<file path="config.mk">
export PLATFORM = asap7
export DESIGN_NAME = pulse_stretcher
export DESIGN_NICKNAME = d
export VERILOG_FILES = /design/src/rtl/pulse_stretcher_pkg.sv /design/src/rtl/pulse_stretcher_counter.sv /design/src/rtl/pulse_stretcher.sv
export SDC_FILE = /design/constraint.sdc
export NUM_CORES = 1
export LEC_CHECK = 0
export BUFFER_PORTS_ARGS = -buffer_cell BUFx2_ASAP7_75t_R
export CAP_MARGIN = 20
export CELL_PAD_IN_SITES_DETAIL_PLACEMENT = 1
export CELL_PAD_IN_SITES_GLOBAL_PLACEMENT = 1
export CORE_UTILIZATION = 52
export CORNER = BC
export CTS_CLUSTER_DIAMETER = 20
export DETAILED_ROUTE_END_ITERATION = 7
export PLACE_DENSITY = 0.86
export SYNTH_ARGS = -nofsm -noshare
export SYNTH_HDL_FRONTEND = slang
export SYNTH_SLANG_ARGS = --single-unit
</file>
<file path="constraint.sdc">
# times in ps, capacitances in fF
create_clock -name clock -period 300 [get_ports clock]
set_input_delay 60 -clock clock [delete_from_list [all_inputs] [get_ports clock]]
set_output_delay 60 -clock clock [all_outputs]
set_load 2 [all_outputs]
</file>
<file path="src/rtl/pulse_stretcher_pkg.sv">
// Shared constants for the pulse stretcher: state encodings, the FSM state
// type and a constant-width helper.
package pulse_stretcher_pkg;

    localparam logic [1:0] ST_IDLE   = 2'd0;
    localparam logic [1:0] ST_ACTIVE = 2'd1;
    localparam logic [1:0] ST_GAP    = 2'd2;

    typedef enum logic [1:0] {
        IDLE   = ST_IDLE,
        ACTIVE = ST_ACTIVE,
        GAP    = ST_GAP
    } state_t;

    // Smallest width w with 2**w >= value; returns 0 for value <= 1.
    function automatic int clog2(input int value);
        int result;
        result = 0;
        while ((1 << result) < value) begin
            result = result + 1;
        end
        return result;
    endfunction

endpackage

</file>
<file path="src/rtl/pulse_stretcher_counter.sv">
// Tick counter: counts clock_enable ticks from 0 to HIGH and wraps; tc flags
// the terminal count, sync_reset holds it at zero.
module pulse_stretcher_counter
    import pulse_stretcher_pkg::*;
#(
    parameter int HIGH = 255
) (
    input  logic clock,
    input  logic reset,
    input  logic clock_enable,
    input  logic sync_reset,
    output logic tc
);

    localparam int CW = (HIGH > 0) ? clog2(HIGH + 1) : 1;
    localparam logic [CW-1:0] HIGH_C = CW'(HIGH);

    logic [CW-1:0] count;

    // NOTE: sequential state uses non-blocking assignments so every flop samples
    // the pre-edge values of the others, independent of statement order.
    always_ff @(posedge clock or negedge reset) begin
        if (!reset) begin
            count <= '0;
        end else if (sync_reset) begin
            count <= '0;
        end else if (clock_enable) begin
            count <= (count == HIGH_C) ? '0 : count + CW'(1);
        end
    end

    assign tc = (count == HIGH_C);

endmodule

</file>
<file path="src/rtl/pulse_stretcher.sv">
// Event-driven pulse stretcher: each accepted event yields one HOLD_PERIOD-tick
// active pulse followed by at least GAP_PERIOD inactive ticks.
module pulse_stretcher
    import pulse_stretcher_pkg::*;
#(
    parameter int   HOLD_PERIOD = 256,
    parameter int   GAP_PERIOD  = 256,
    parameter int   MAX_PENDING = 7,
    parameter logic IDLE_VALUE  = 1'b0,
    localparam int  PW          = clog2(MAX_PENDING + 1)
) (
    input  logic          clock,
    input  logic          reset,
    input  logic          enable,
    input  logic          event_i,
    output logic          data_o,
    output logic          busy_o,
    output logic [PW-1:0] pending_o,
    output logic          overflow_o
);

    localparam logic [PW-1:0] MAX_C = PW'(MAX_PENDING);

    state_t        state;
    state_t        state_next;
    logic [PW-1:0] pending;
    logic [PW-1:0] pending_next;
    logic          overflow;
    logic          drop;
    logic          consume;
    logic          request;
    logic          hold_tc;
    logic          gap_tc;

    pulse_stretcher_counter #(
        .HIGH (HOLD_PERIOD - 1)
    ) hold_counter (
        .clock        (clock),
        .reset        (reset),
        .clock_enable (enable),
        .sync_reset   (state != ACTIVE),
        .tc           (hold_tc)
    );

    pulse_stretcher_counter #(
        .HIGH (GAP_PERIOD - 1)
    ) gap_counter (
        .clock        (clock),
        .reset        (reset),
        .clock_enable (enable),
        .sync_reset   (state != GAP),
        .tc           (gap_tc)
    );

    // An event arriving on the consuming clock is served directly.
    assign request = (pending != '0) || event_i;

    // NOTE: every output of a combinational block gets a default first, so no
    // path through the case/if tree can leave a value unassigned and infer a latch.
    always_comb begin
        state_next = state;
        consume    = 1'b0;
        case (state)
            IDLE: begin
                if (enable && request) begin
                    state_next = ACTIVE;
                    consume    = 1'b1;
                end
            end
            ACTIVE: begin
                if (enable && hold_tc) begin
                    state_next = GAP;
                end
            end
            GAP: begin
                if (enable && gap_tc) begin
                    if (request) begin
                        state_next = ACTIVE;
                        consume    = 1'b1;
                    end else begin
                        state_next = IDLE;
                    end
                end
            end
            default: state_next = IDLE;
        endcase
    end

    always_comb begin
        pending_next = pending;
        drop         = 1'b0;
        if (event_i && !consume) begin
            if (pending == MAX_C) begin
                drop = 1'b1;
            end else begin
                pending_next = pending + PW'(1);
            end
        end else if (!event_i && consume) begin
            pending_next = pending - PW'(1);
        end
    end

    // NOTE: reset clears the queued events too, so nothing requested before
    // reset can start a pulse afterwards.
    always_ff @(posedge clock or negedge reset) begin
        if (!reset) begin
            state    <= IDLE;
            pending  <= '0;
            overflow <= 1'b0;
        end else begin
            state    <= state_next;
            pending  <= pending_next;
            overflow <= drop;
        end
    end

    assign data_o     = (state == ACTIVE) ? ~IDLE_VALUE : IDLE_VALUE;
    assign busy_o     = (state != IDLE);
    assign pending_o  = pending;
    assign overflow_o = overflow;

endmodule
</file>
# Word level (Yosys, flattened, before mapping)
# Index checks and enable logic that the tools add are counted.
# totals
reg_bits	22
input_bits	4
word_cells	57
# op_classes
add_sub_neg	4
eq_ne	11
muxes	21
n_reduce_logical	16
# op_table
operator	n
two-way mux 8 bit	6
adder 8 x 1 -> 8 bit, second input constant	2
equality test 8 bit, second input constant	2
inequality test 2 bit, second input constant	5
two-way mux 3 bit	3
nonzero test 2 bit	4
two-way mux 1 bit	7
two-way mux 2 bit	3
one-hot mux 2 bit (3 select lines)	1
logical AND 1 bit	5
adder 3 x 1 -> 3 bit, second input constant	1
equality test 3 bit, second input constant	1
AND reduction 3 bit	1
nonzero test 3 bit	1
subtractor 3 x 1 -> 3 bit, second input constant	1
equality test 2 x 1 -> 1 bit, second input constant	1
equality test 2 bit, second input constant	1
zero test 1 bit	2
zero test 2 bit	1
inequality test 2 x 1 -> 1 bit, second input constant	1
one-hot mux 1 bit (2 select lines)	1
AND reduction 2 bit	1
logical OR 1 bit	1

# Depth between registers and ports, before layout
# Gate-level depths: netlist of the first run.
# logic_depth
ltp_word	9
depth_mapped	6

# By module
# From an unflattened synthesis of the first run, not the netlist that was laid out.
# unflattened
hier_cells	112
hier_area_um2	17.175
# modules_own_cells
module	instances	cells_per_inst	area_per_inst_um2	seq_area_each_um2
pulse_stretcher_counter	2	36	5.745	3.033
pulse_stretcher	1	40	5.686	2.274

# Worst setup path after synthesis of the first run
# OpenSTA, ideal clock, no wires.
# synth_path
path_kind	reg2reg
startpoint	reg gap_counter.count[0]
endpoint	reg pending[2], in the netlist pending_o[2]
setup_time_ps	5.9
arrival_ps	180.2
slack_ps	113.8
stages_incl_launch_ff	7
path_buffers	1
synth_period_minus_slack_ps	186.2
path_cell_list	DFFASRHQNx1 -> BUFx6f -> OR4x1 -> OA21x2 -> OR3x1 -> OR3x1 -> OA211x2
# synth_between
elab_chain_len	8
elab_cells_between_ends	11
# synth_rtl
item	line	rtl
start, declared	pulse_stretcher_counter.sv:18	logic [CW-1:0] count;
start signal, assigned	pulse_stretcher_counter.sv:28	count <= (count == HIGH_C) ? '0 : count + CW'(1);
equality test 8 bit (*)	pulse_stretcher_counter.sv:32	assign tc = (count == HIGH_C);
logical AND 1 bit (*)	pulse_stretcher.sv:76	if (enable && gap_tc) begin
two-way mux 1 bit (*)	pulse_stretcher.sv:76	
one-hot mux 1 bit (2 select lines) (*)	pulse_stretcher.sv:63	case (state)
zero test 1 bit	pulse_stretcher.sv:92	if (event_i && !consume) begin
logical AND 1 bit	pulse_stretcher.sv:92	
inequality test 2 bit (no line) / nonzero test 2 bit (equally long branches)	--	
AND reduction 2 bit (no line)	--	
end signal, assigned	pulse_stretcher.sv:112	pending <= pending_next;
end, declared	pulse_stretcher.sv:26	logic [PW-1:0] pending;
# Mark *: on every way between the ends. The rest lies on a longest branch, timed or not.
# A chain may end at the register's enable or synchronous reset.

# Worst setup path after layout of the first run
# layout_path
startpoint	reg state[1]
endpoint	out data_o
# layout_between
elab_chain_len	2
# layout_rtl
item	line	rtl
start, declared	pulse_stretcher.sv:24	state_t state;
start signal, assigned	pulse_stretcher.sv:111	state <= state_next;
equality test 2 x 1 -> 1 bit	pulse_stretcher.sv:117	assign data_o = (state == ACTIVE) ? ~IDLE_VALUE : IDLE_VALUE;
two-way mux 1 bit	pulse_stretcher.sv:117	
end, declared	pulse_stretcher.sv:16	output logic data_o,
# Every way passes these cells.

==> results.py, run 1 <==
metrics = {
    "power_and_ir_drop": {
        "power_density_nw_per_um2": 18200,
        "leakage_nw": 8.84,
        "ir_drop_mv": 8.32,
        "p_total_mw": 0.358,
    },
    "logic_synthesis": {
        "syn_inst": 112,
        "yosysSeqAreaShare_pct": 48.6,
        "ys_seq_elements": 22,
        "async_flop_share_pct": 100,
        "synth_area_um2": 17.2,
        "ys_warn_count": 1,
        "synth.distinct_cells": 24,
        "synth-main-ff-cell": "DFFASRHQNx1",
        "postSynthAreaPerCell_um2": 0.153,
    },
    "min_path": {
        "holdCritPathClass": "in -> async",
    },
    "timing": {
        "finalHoldViolCount": 0,
        "relSlewSlack_pct": 74.6,
        "rsz0062_at_grt": "false",
        "postLayoutSetupSlackWorst_ps": 77.5,
        "finalCriticalPeriod_ps": 223,
        "fmax_mhz": 4490,
        "fin_tns_setup_ps": 0,
        "hold_slack_ps": 29.3,
        "clock_skew_ps": 3.45,
        "worst_slew_pin_slew_ps": 81.4,
        "timing.final.max_slew_violations": 0,
        "setup_viol": 0,
        "finalCritPeriodShare_pct": 74.2,
    },
    "cts": {
        "clock_latency_ps": 35,
        "clockBufferDepth": 2,
        "cts_setup_buffers": 0,
        "postCtsResizedCells": 0,
        "tritoncts": "built",
        "holdBufCountCts": 0,
        "clock_sink_count": 22,
        "path_clk_slew_ps": 26,
        "htreeDepth": 1,
        "cts_root_buf": "BUFx2",
        "cts_buffers": 3,
    },
    "die": {
        "io_pins": 10,
        "die-area_um2": 60.0,
        "die_x_um": 7.74,
        "start_util_pct": 56.0,
        "die_h_um": 7.74,
        "coreArea_um2": 30.6,
        "fp-row-count": 20,
    },
    "status": {
        "status": "finished clean",
    },
    "cells_and_area": {
        "n_antenna_cell": 0,
        "area_delta_synth_final_pct": 14.3,
        "final_layout_size_suffix_gt1_share_pct": 25.9,
        "finalNetCount": 145,
        "most-common-layout-cells": "DFFASRHQNx1, TIEHIx1, BUFx2, NAND2x1, AND3x1",
        "post-route-cell-area_um2": 19.6,
    },
    "routing": {
        "vias_per_cell": 6.31,
        "route.antenna.remaining_nets": 0,
        "wl_per_cell_um": 1.64,
        "top_layer": "M5",
        "wl_m3_um": 160,
        "drt_iter0_markers": 24,
        "via_count": 1129,
        "dr_wl_m4_um": 14,
        "drc": 0,
        "drt_pass1_iterations": 2,
        "wl_um": 293,
        "routedLengthm2_um": 107,
    },
    "worst_setup_path": {
        "cp_slowest_cell": "DFFASRHQNx1",
        "slowest_delay_ps": 48,
        "required_ps": 240,
        "r2r_start": "gap_counter.count[0]",
        "ff2ff_path_depth": 5,
        "end_kind": "output pin",
        "crit_fanout": 11,
        "crit_chain": "INVx1 -> NOR2x1 -> BUFx2",
        "critPathKind": "reg -> out",
        "start_kind": "flop",
        "r2r-end": "pending_o[2]",
        "worstPathArrival_ps": 163,
        "rrSetupSlack_ps": 95,
    },
    "grt": {
        "grt_pass1_vias": 1093,
        "track_usage_pct": 6.43,
        "grt_max_degree": 23,
        "grt_overflow": 0,
        "grt_pass1_wl_um": 490,
    },
    "place": {
        "dpl-instance-area_um2": 19.4,
        "dpl.hpwl_um": 227,
        "io_buffers": 9,
        "routabilityCongestion": 0.493,
        "place_ws_ps": 67.9,
    },
    "run": {
        "cap_violations": 0,
    },
}
layout make-up:
class	instances	area, um^2
Inverter	8	0.350
Timing Repair Buffer	9	0.656
Fill cell	238	11.0
Multi-Input combinational cell	75	7.92
Tie cell	22	0.962
Tap cell	40	1.17
Sequential cell	22	8.34
Clock buffer	3	0.219
registers in the layout, summed over array words and instances (netlist names):
signal and count:
state 2, gap_counter.count 8, hold_counter.count 8, pending_o 3, overflow_o 1
through the flow:
stage / utilization (%) / std cells
6_report: 64.0 / 179
5_1_grt: 64.0 / 179
4_1_cts: 64.0 / 179
3_5_place_dp: 63.3 / 176
3_3_place_gp: 63.3 / 176
2_1_floorplan: - / 133
worst max-delay path: cells and delay by family, from the launching register on:
kind	cells	cell delay, ps
AND/OR/NAND/NOR	1	34
buffers and inverters	2	46
flip-flops	1	48
layer usage:
layer / GRT usage (%) / vias up
M7: 0 / -
M6: 0 / 0
M5: 2.86 / 0
M4: 1.40 / 9
M3: 13.9 / 50
M2: 13.2 / 649
M1: - / 421
cells by family (layout without fill, tap and decap cells):
kind of cell,after synthesis,count (layout),share of synthesized area [%]
compound gates,21,21,15.0
xor+xnor,6,6,5.61
buf+inv,14,20,5.01
flops,22,22,48.6
other cells,1,22,0.255
simple gates,48,48,25.6
where the power goes:
group / total (mW) / internal (mW) / switching, mW
Combinational: 0.139 / 0.0739 / 0.0650
Clock: 0.0450 / 0.0137 / 0.0313
Sequential: 0.174 / 0.130 / 0.0442
Total: 0.358 / 0.217 / 0.141
worst max path at each step:
| stage | startpoint | endpoint | slack [ps] | depth (start not counted) |
|---|---|---|---|---|
| final | state[1] | data_o | 77 | 3 |
| after global routing | state[1] | data_o | 70 | 3 |
| after CTS | state[1] | data_o | 75 | 3 |
| after detailed placement | enable | hold_counter.count[6] | 68 | 6 |
| after global placement | enable | gap_counter.count[6] | 73 | 6 |
| after floorplan | gap_counter.count[0] | pending_o[2] | 114 | 6 |
cell usage after synthesis, types with 4 or more instances:
library cell  count  area (um^2)
OR3x1             7        0.612
OAI21x1           7        0.816
DFFASRHQNx1      22         8.34
OA211x2           4        0.467
OR5x1             4        0.467
AND2x2            8        0.700
NAND2x1           9        0.787
AND3x1            9        0.787
INVx1             8        0.350
XOR2x2            5        0.802
OR4x1             5        0.510
BUFx2             5        0.365
Note: power is estimated with default switching activity, not from simulation.
==> run 2, diff against run 1 <==
--- a/config.mk
+++ b/config.mk
@@ -9,11 +9,11 @@
 export CAP_MARGIN = 20
 export CELL_PAD_IN_SITES_DETAIL_PLACEMENT = 1
 export CELL_PAD_IN_SITES_GLOBAL_PLACEMENT = 1
-export CORE_UTILIZATION = 52
+export CORE_UTILIZATION = 44
 export CORNER = BC
 export CTS_CLUSTER_DIAMETER = 20
 export DETAILED_ROUTE_END_ITERATION = 7
-export PLACE_DENSITY = 0.86
+export PLACE_DENSITY = 0.78
 export SYNTH_ARGS = -nofsm -noshare
 export SYNTH_HDL_FRONTEND = slang
 export SYNTH_SLANG_ARGS = --single-unit
==> constraint.sdc (replaced) <==
# times in ps, capacitances in fF
create_clock -name clock -period 192 [get_ports clock]
set_input_delay 38.4 -clock clock [delete_from_list [all_inputs] [get_ports clock]]
set_output_delay 38.4 -clock clock [all_outputs]
set_load 2 [all_outputs]
==> results.py, run 2 (synthesized netlist as in run 1, its figures left out) <==
metrics = {
    "power_and_ir_drop": {
        "leakage_nw": 10.7,
        "p_total_mw": 0.597,
        "power_density_nw_per_um2": 28300,
        "ir_drop_mv": 5.09,
    },
    "cts": {
        "tritoncts": "built",
        "cts_root_buf": "BUFx2",
        "path_clk_slew_ps": 30,
        "postCtsResizedCells": 0,
        "holdBufCountCts": 0,
        "clock_latency_ps": 36,
        "htreeDepth": 1,
        "clock_sink_count": 22,
        "cts_buffers": 3,
        "clockBufferDepth": 2,
    },
    "grt": {
        "grt_pass1_vias": 1163,
        "grt.busiest_layer": "M3",
        "grt_max_degree": 23,
        "gr-usage-m2_pct": 12.5,
        "m4_usage_pct": 1.54,
        "grt_pass1_wl_um": 514,
        "track_usage_pct": 5.89,
        "grt_overflow": 0,
        "use_m3_pct": 12.8,
    },
    "timing": {
        "rsz0062_at_grt": "false",
        "clock_skew_ps": 4.20,
        "relSlewSlack_pct": 76.9,
        "timing.final.max_slew_violations": 0,
        "setup_viol": 0,
        "finalCritPeriodShare_pct": 97.3,
        "finalCriticalPeriod_ps": 187,
        "fmax_mhz": 5350,
        "finalHoldViolCount": 0,
        "hold_slack_ps": 5.06,
        "fin_tns_setup_ps": 0,
        "postLayoutSetupSlackWorst_ps": 5.11,
        "worst_slew_pin_slew_ps": 73.9,
    },
    "min_path": {
        "holdCritPathClass": "in -> async",
    },
    "cells_and_area": {
        "final-seq-area_um2": 8.34,
        "finalNetCount": 160,
        "fillers": 272,
        "final_layout_size_suffix_gt1_share_pct": 33.5,
        "multi_input_area_um2": 7.92,
        "post-route-cell-area_um2": 21.1,
        "area_delta_synth_final_pct": 23.0,
        "most-common-layout-cells": "DFFASRHQNx1, TIEHIx1, BUFx3, BUFx2",
        "post-route-util_pct": 57.2,
        "n_antenna_cell": 0,
        "stdcell_count": 199,
    },
    "die": {
        "fp-row-count": 22,
        "io_pins": 10,
        "die_h_um": 8.25,
        "die-area_um2": 68.0,
        "start_util_pct": 46.5,
        "die_x_um": 8.25,
        "coreArea_um2": 36.9,
    },
    "worst_setup_path": {
        "crit_chain": "OR4x1 -> OA21x2 -> OR3x1 -> XNOR2x2 -> AO21x1",
        "slowest_delay_ps": 51,
        "worstPathArrival_ps": 209,
        "required_ps": 214,
        "critPathKind": "reg -> reg",
        "end_kind": "flop",
        "crit_fanout": 4,
        "cp_slowest_cell": "DFFASRHQNx1",
        "start_kind": "flop",
    },
    "place": {
        "dpl.hpwl_um": 244,
        "io_buffers": 9,
        "place_ws_ps": 8.60,
        "dp.cells": 194,
        "dpl-instance-area_um2": 20.7,
        "routabilityCongestion": 0.486,
    },
    "routing": {
        "drt_pass1_iterations": 2,
        "wl_um": 310,
        "route.antenna.remaining_nets": 0,
        "wl_per_cell_um": 1.56,
        "vias_per_cell": 6.04,
        "drc": 0,
        "drt_iter0_markers": 23,
        "via_count": 1202,
    },
    "status": {
        "status": "finished clean",
    },
    "run": {
        "cap_violations": 0,
    },
}
==> run 2: timing repair <==
action	in CTS	in global routing
hold endpoints to repair	0	0
endpoints found under the setup margin	0	1
setup buffers	0	1
==> run 2: final timing paths <==
kind | slack (ps) | start | cells past startpoint | end
setup / recovery | 5 | gap_counter.count[6] | 5 | pending_o[1]
hold reg to reg | 49 | hold_counter.count[6] | 2 | hold_counter.count[6]
min in group clock | 19 | enable | 2 | state[1]
setup reg to reg | 5 | gap_counter.count[6] | 5 | pending_o[1]
max in group asynchronous | 165 | reset | 1 | state[0]
hold / removal | 5 | reset | 1 | pending_o[0]
==> run 2: power by group <==
| group | internal, mW | switching (mW) | leakage, nW |
|---|---|---|---|
| sequential | 0.202 | 0.0511 | 2.40 |
| combinational | 0.138 | 0.126 | 8.15 |
| clock | 0.0244 | 0.0549 | 0.179 |
==> run 2: final cells by class <==
class / instances / share of cell area [%]
clock buffer: 3 / 1.04
tap: 44 / 6.08
multi-input combinational: 75 / 37.5
inverter: 8 / 1.66
tie: 22 / 4.56
timing repair buffer: 24 / 9.32
sequential: 22 / 39.5
clock inverter: 1 / 0.345
==> run 2: metal layers <==
| metal | share of wire [%] | wire length, um |
|---|---|---|
| M3 | 54 | 168 |
| M4 | 4.5 | 14 |
| M6 | 0 | 0 |
| M2 | 39 | 122 |
| M5 | 1.6 | 5 |
| M7 | 0 | 0 |
==> run 2: critical path, delay by kind of cell, from the launching register on <==
family           cells  cell delay (ps)
AND/OR/NAND/NOR      2               62
XOR/XNOR             1               24
AO/OA/AOI/OAI        2               35
flip-flops           1               51
==> run 3, diff against run 2 <==
--- a/config.mk
+++ b/config.mk
@@ -9,11 +9,11 @@
 export CAP_MARGIN = 20
 export CELL_PAD_IN_SITES_DETAIL_PLACEMENT = 1
 export CELL_PAD_IN_SITES_GLOBAL_PLACEMENT = 1
-export CORE_UTILIZATION = 44
+export CORE_UTILIZATION = 37
 export CORNER = BC
 export CTS_CLUSTER_DIAMETER = 20
 export DETAILED_ROUTE_END_ITERATION = 7
-export PLACE_DENSITY = 0.78
+export PLACE_DENSITY = 0.68
 export SYNTH_ARGS = -nofsm -noshare
 export SYNTH_HDL_FRONTEND = slang
 export SYNTH_SLANG_ARGS = --single-unit
==> results.py, run 3 (synthesized netlist as in run 1, its figures left out) <==
metrics = {
    "timing": {
        "rsz0062_at_grt": "false",
        "setup_viol": 0,
        "hold_slack_ps": 10.0,
        "finalCritPeriodShare_pct": 98.0,
        "fin_tns_setup_ps": 0,
        "finalCriticalPeriod_ps": 188,
        "relSlewSlack_pct": 77.2,
        "worst_slew_pin_slew_ps": 73.1,
        "finalHoldViolCount": 0,
        "timing.final.max_slew_violations": 0,
        "clock_skew_ps": 2.87,
        "fmax_mhz": 5310,
        "postLayoutSetupSlackWorst_ps": 3.78,
    },
    "die": {
        "io_pins": 10,
        "start_util_pct": 39.2,
        "die_h_um": 8.81,
        "die_x_um": 8.81,
        "die-area_um2": 77.6,
        "coreArea_um2": 43.7,
        "fp-row-count": 24,
    },
    "cts": {
        "tritoncts": "built",
        "clockBufferDepth": 2,
        "postCtsResizedCells": 0,
        "cts_setup_buffers": 0,
        "clock_sink_count": 22,
        "holdBufCountCts": 0,
        "cts_buffers": 3,
        "htreeDepth": 1,
        "clock_latency_ps": 35,
        "cts_root_buf": "BUFx2",
        "path_clk_slew_ps": 27,
    },
    "min_path": {
        "holdCritPathClass": "in -> async",
    },
    "worst_setup_path": {
        "path_common_cell": "OR3x1",
        "crit_fanout": 4,
        "crit_chain": "OR4x1 -> OA21x2 -> OR3x1 -> OR3x1 -> OA211x2",
        "slowest_delay_ps": 51,
        "end_kind": "flop",
        "required_ps": 224,
        "worstPathArrival_ps": 220,
        "start_kind": "flop",
        "critPathKind": "reg -> reg",
        "cp_slowest_cell": "DFFASRHQNx1",
    },
    "cells_and_area": {
        "fillers": 286,
        "final_layout_size_suffix_gt1_share_pct": 33.5,
        "area_delta_synth_final_pct": 23.8,
        "finalNetCount": 161,
        "post-route-cell-area_um2": 21.2,
        "post-route-util_pct": 48.6,
        "n_antenna_cell": 0,
        "stdcell_count": 203,
        "most-common-layout-cells": "DFFASRHQNx1, TIEHIx1, BUFx3, BUFx2",
    },
    "power_and_ir_drop": {
        "power_density_nw_per_um2": 27800,
        "leakage_nw": 10.7,
        "p_total_mw": 0.591,
        "ir_drop_mv": 3.72,
    },
    "routing": {
        "drc": 0,
        "drt_iter0_markers": 19,
        "via_count": 1160,
        "wl_um": 307,
        "vias_per_cell": 5.71,
        "drt_pass1_iterations": 3,
        "route.antenna.remaining_nets": 0,
        "wl_per_cell_um": 1.51,
    },
    "place": {
        "dpl-instance-area_um2": 21.0,
        "dpl.hpwl_um": 240,
        "dp.cells": 200,
        "routabilityCongestion": 0.510,
        "io_buffers": 9,
        "place_ws_ps": 8.06,
    },
    "grt": {
        "grt_max_degree": 23,
        "grt_pass1_vias": 1107,
        "grt_overflow": 0,
        "grt_pass1_wl_um": 509,
        "track_usage_pct": 5.19,
    },
    "run": {
        "cap_violations": 0,
    },
    "status": {
        "status": "finished clean",
    },
}
==> run 3: cell types whose count changed in the layout (fill, tap and decap cells not counted) <==
cell	previous run	this run
BUFx3	15	16
INVx3	1	0
==> run 3: layout make-up <==
class	instances	area (um^2)	area share [%]
clock buffer	3	0.219	1.03
inverter	8	0.350	1.65
sequential	22	8.34	39.3
tie	22	0.962	4.53
tap	48	1.40	6.59
multi-input combinational	75	7.92	37.3
timing repair buffer	25	2.06	9.68
==> run 3: power breakdown <==
part	internal (mW)	switching, mW	leakage (nW)
combinational	0.141	0.130	8.22
sequential	0.202	0.0448	2.40
clock	0.0215	0.0510	0.130
total	0.365	0.226	10.7
==> run 3: final timing paths <==
kind,slack (ps),endpoint,depth (start not counted),start
worst max-delay path,4,pending_o[2],5,gap_counter.count[2]
worst min-delay path,10,pending_o[1],1,reset
worst max register to register,4,pending_o[2],5,gap_counter.count[2]
worst min register to register,50,hold_counter.count[6],2,hold_counter.count[6]
max in group asynchronous,166,state[1],1,reset
min in group clock,20,state[1],2,enable
==> run 3: critical path: cells and delay by family, from the launching register on <==
kind            cells  cell delay, ps
simple gates        3              86
flops               1              51
compound gates      2              48
==> run 3: per-layer routing <==
layer  track usage, %  wire length [um]  part of all wire (%)  vias to the layer above
M3               10.2               161                    52                       27
M6                  0                 0                     0                        0
M2               12.3               130                    42                      677
M4               1.06                11                   3.6                        3
M5               1.78                 3                  0.98                        0
M1                  -                 -                     -                      453
M7                  0                 0                     0                        -
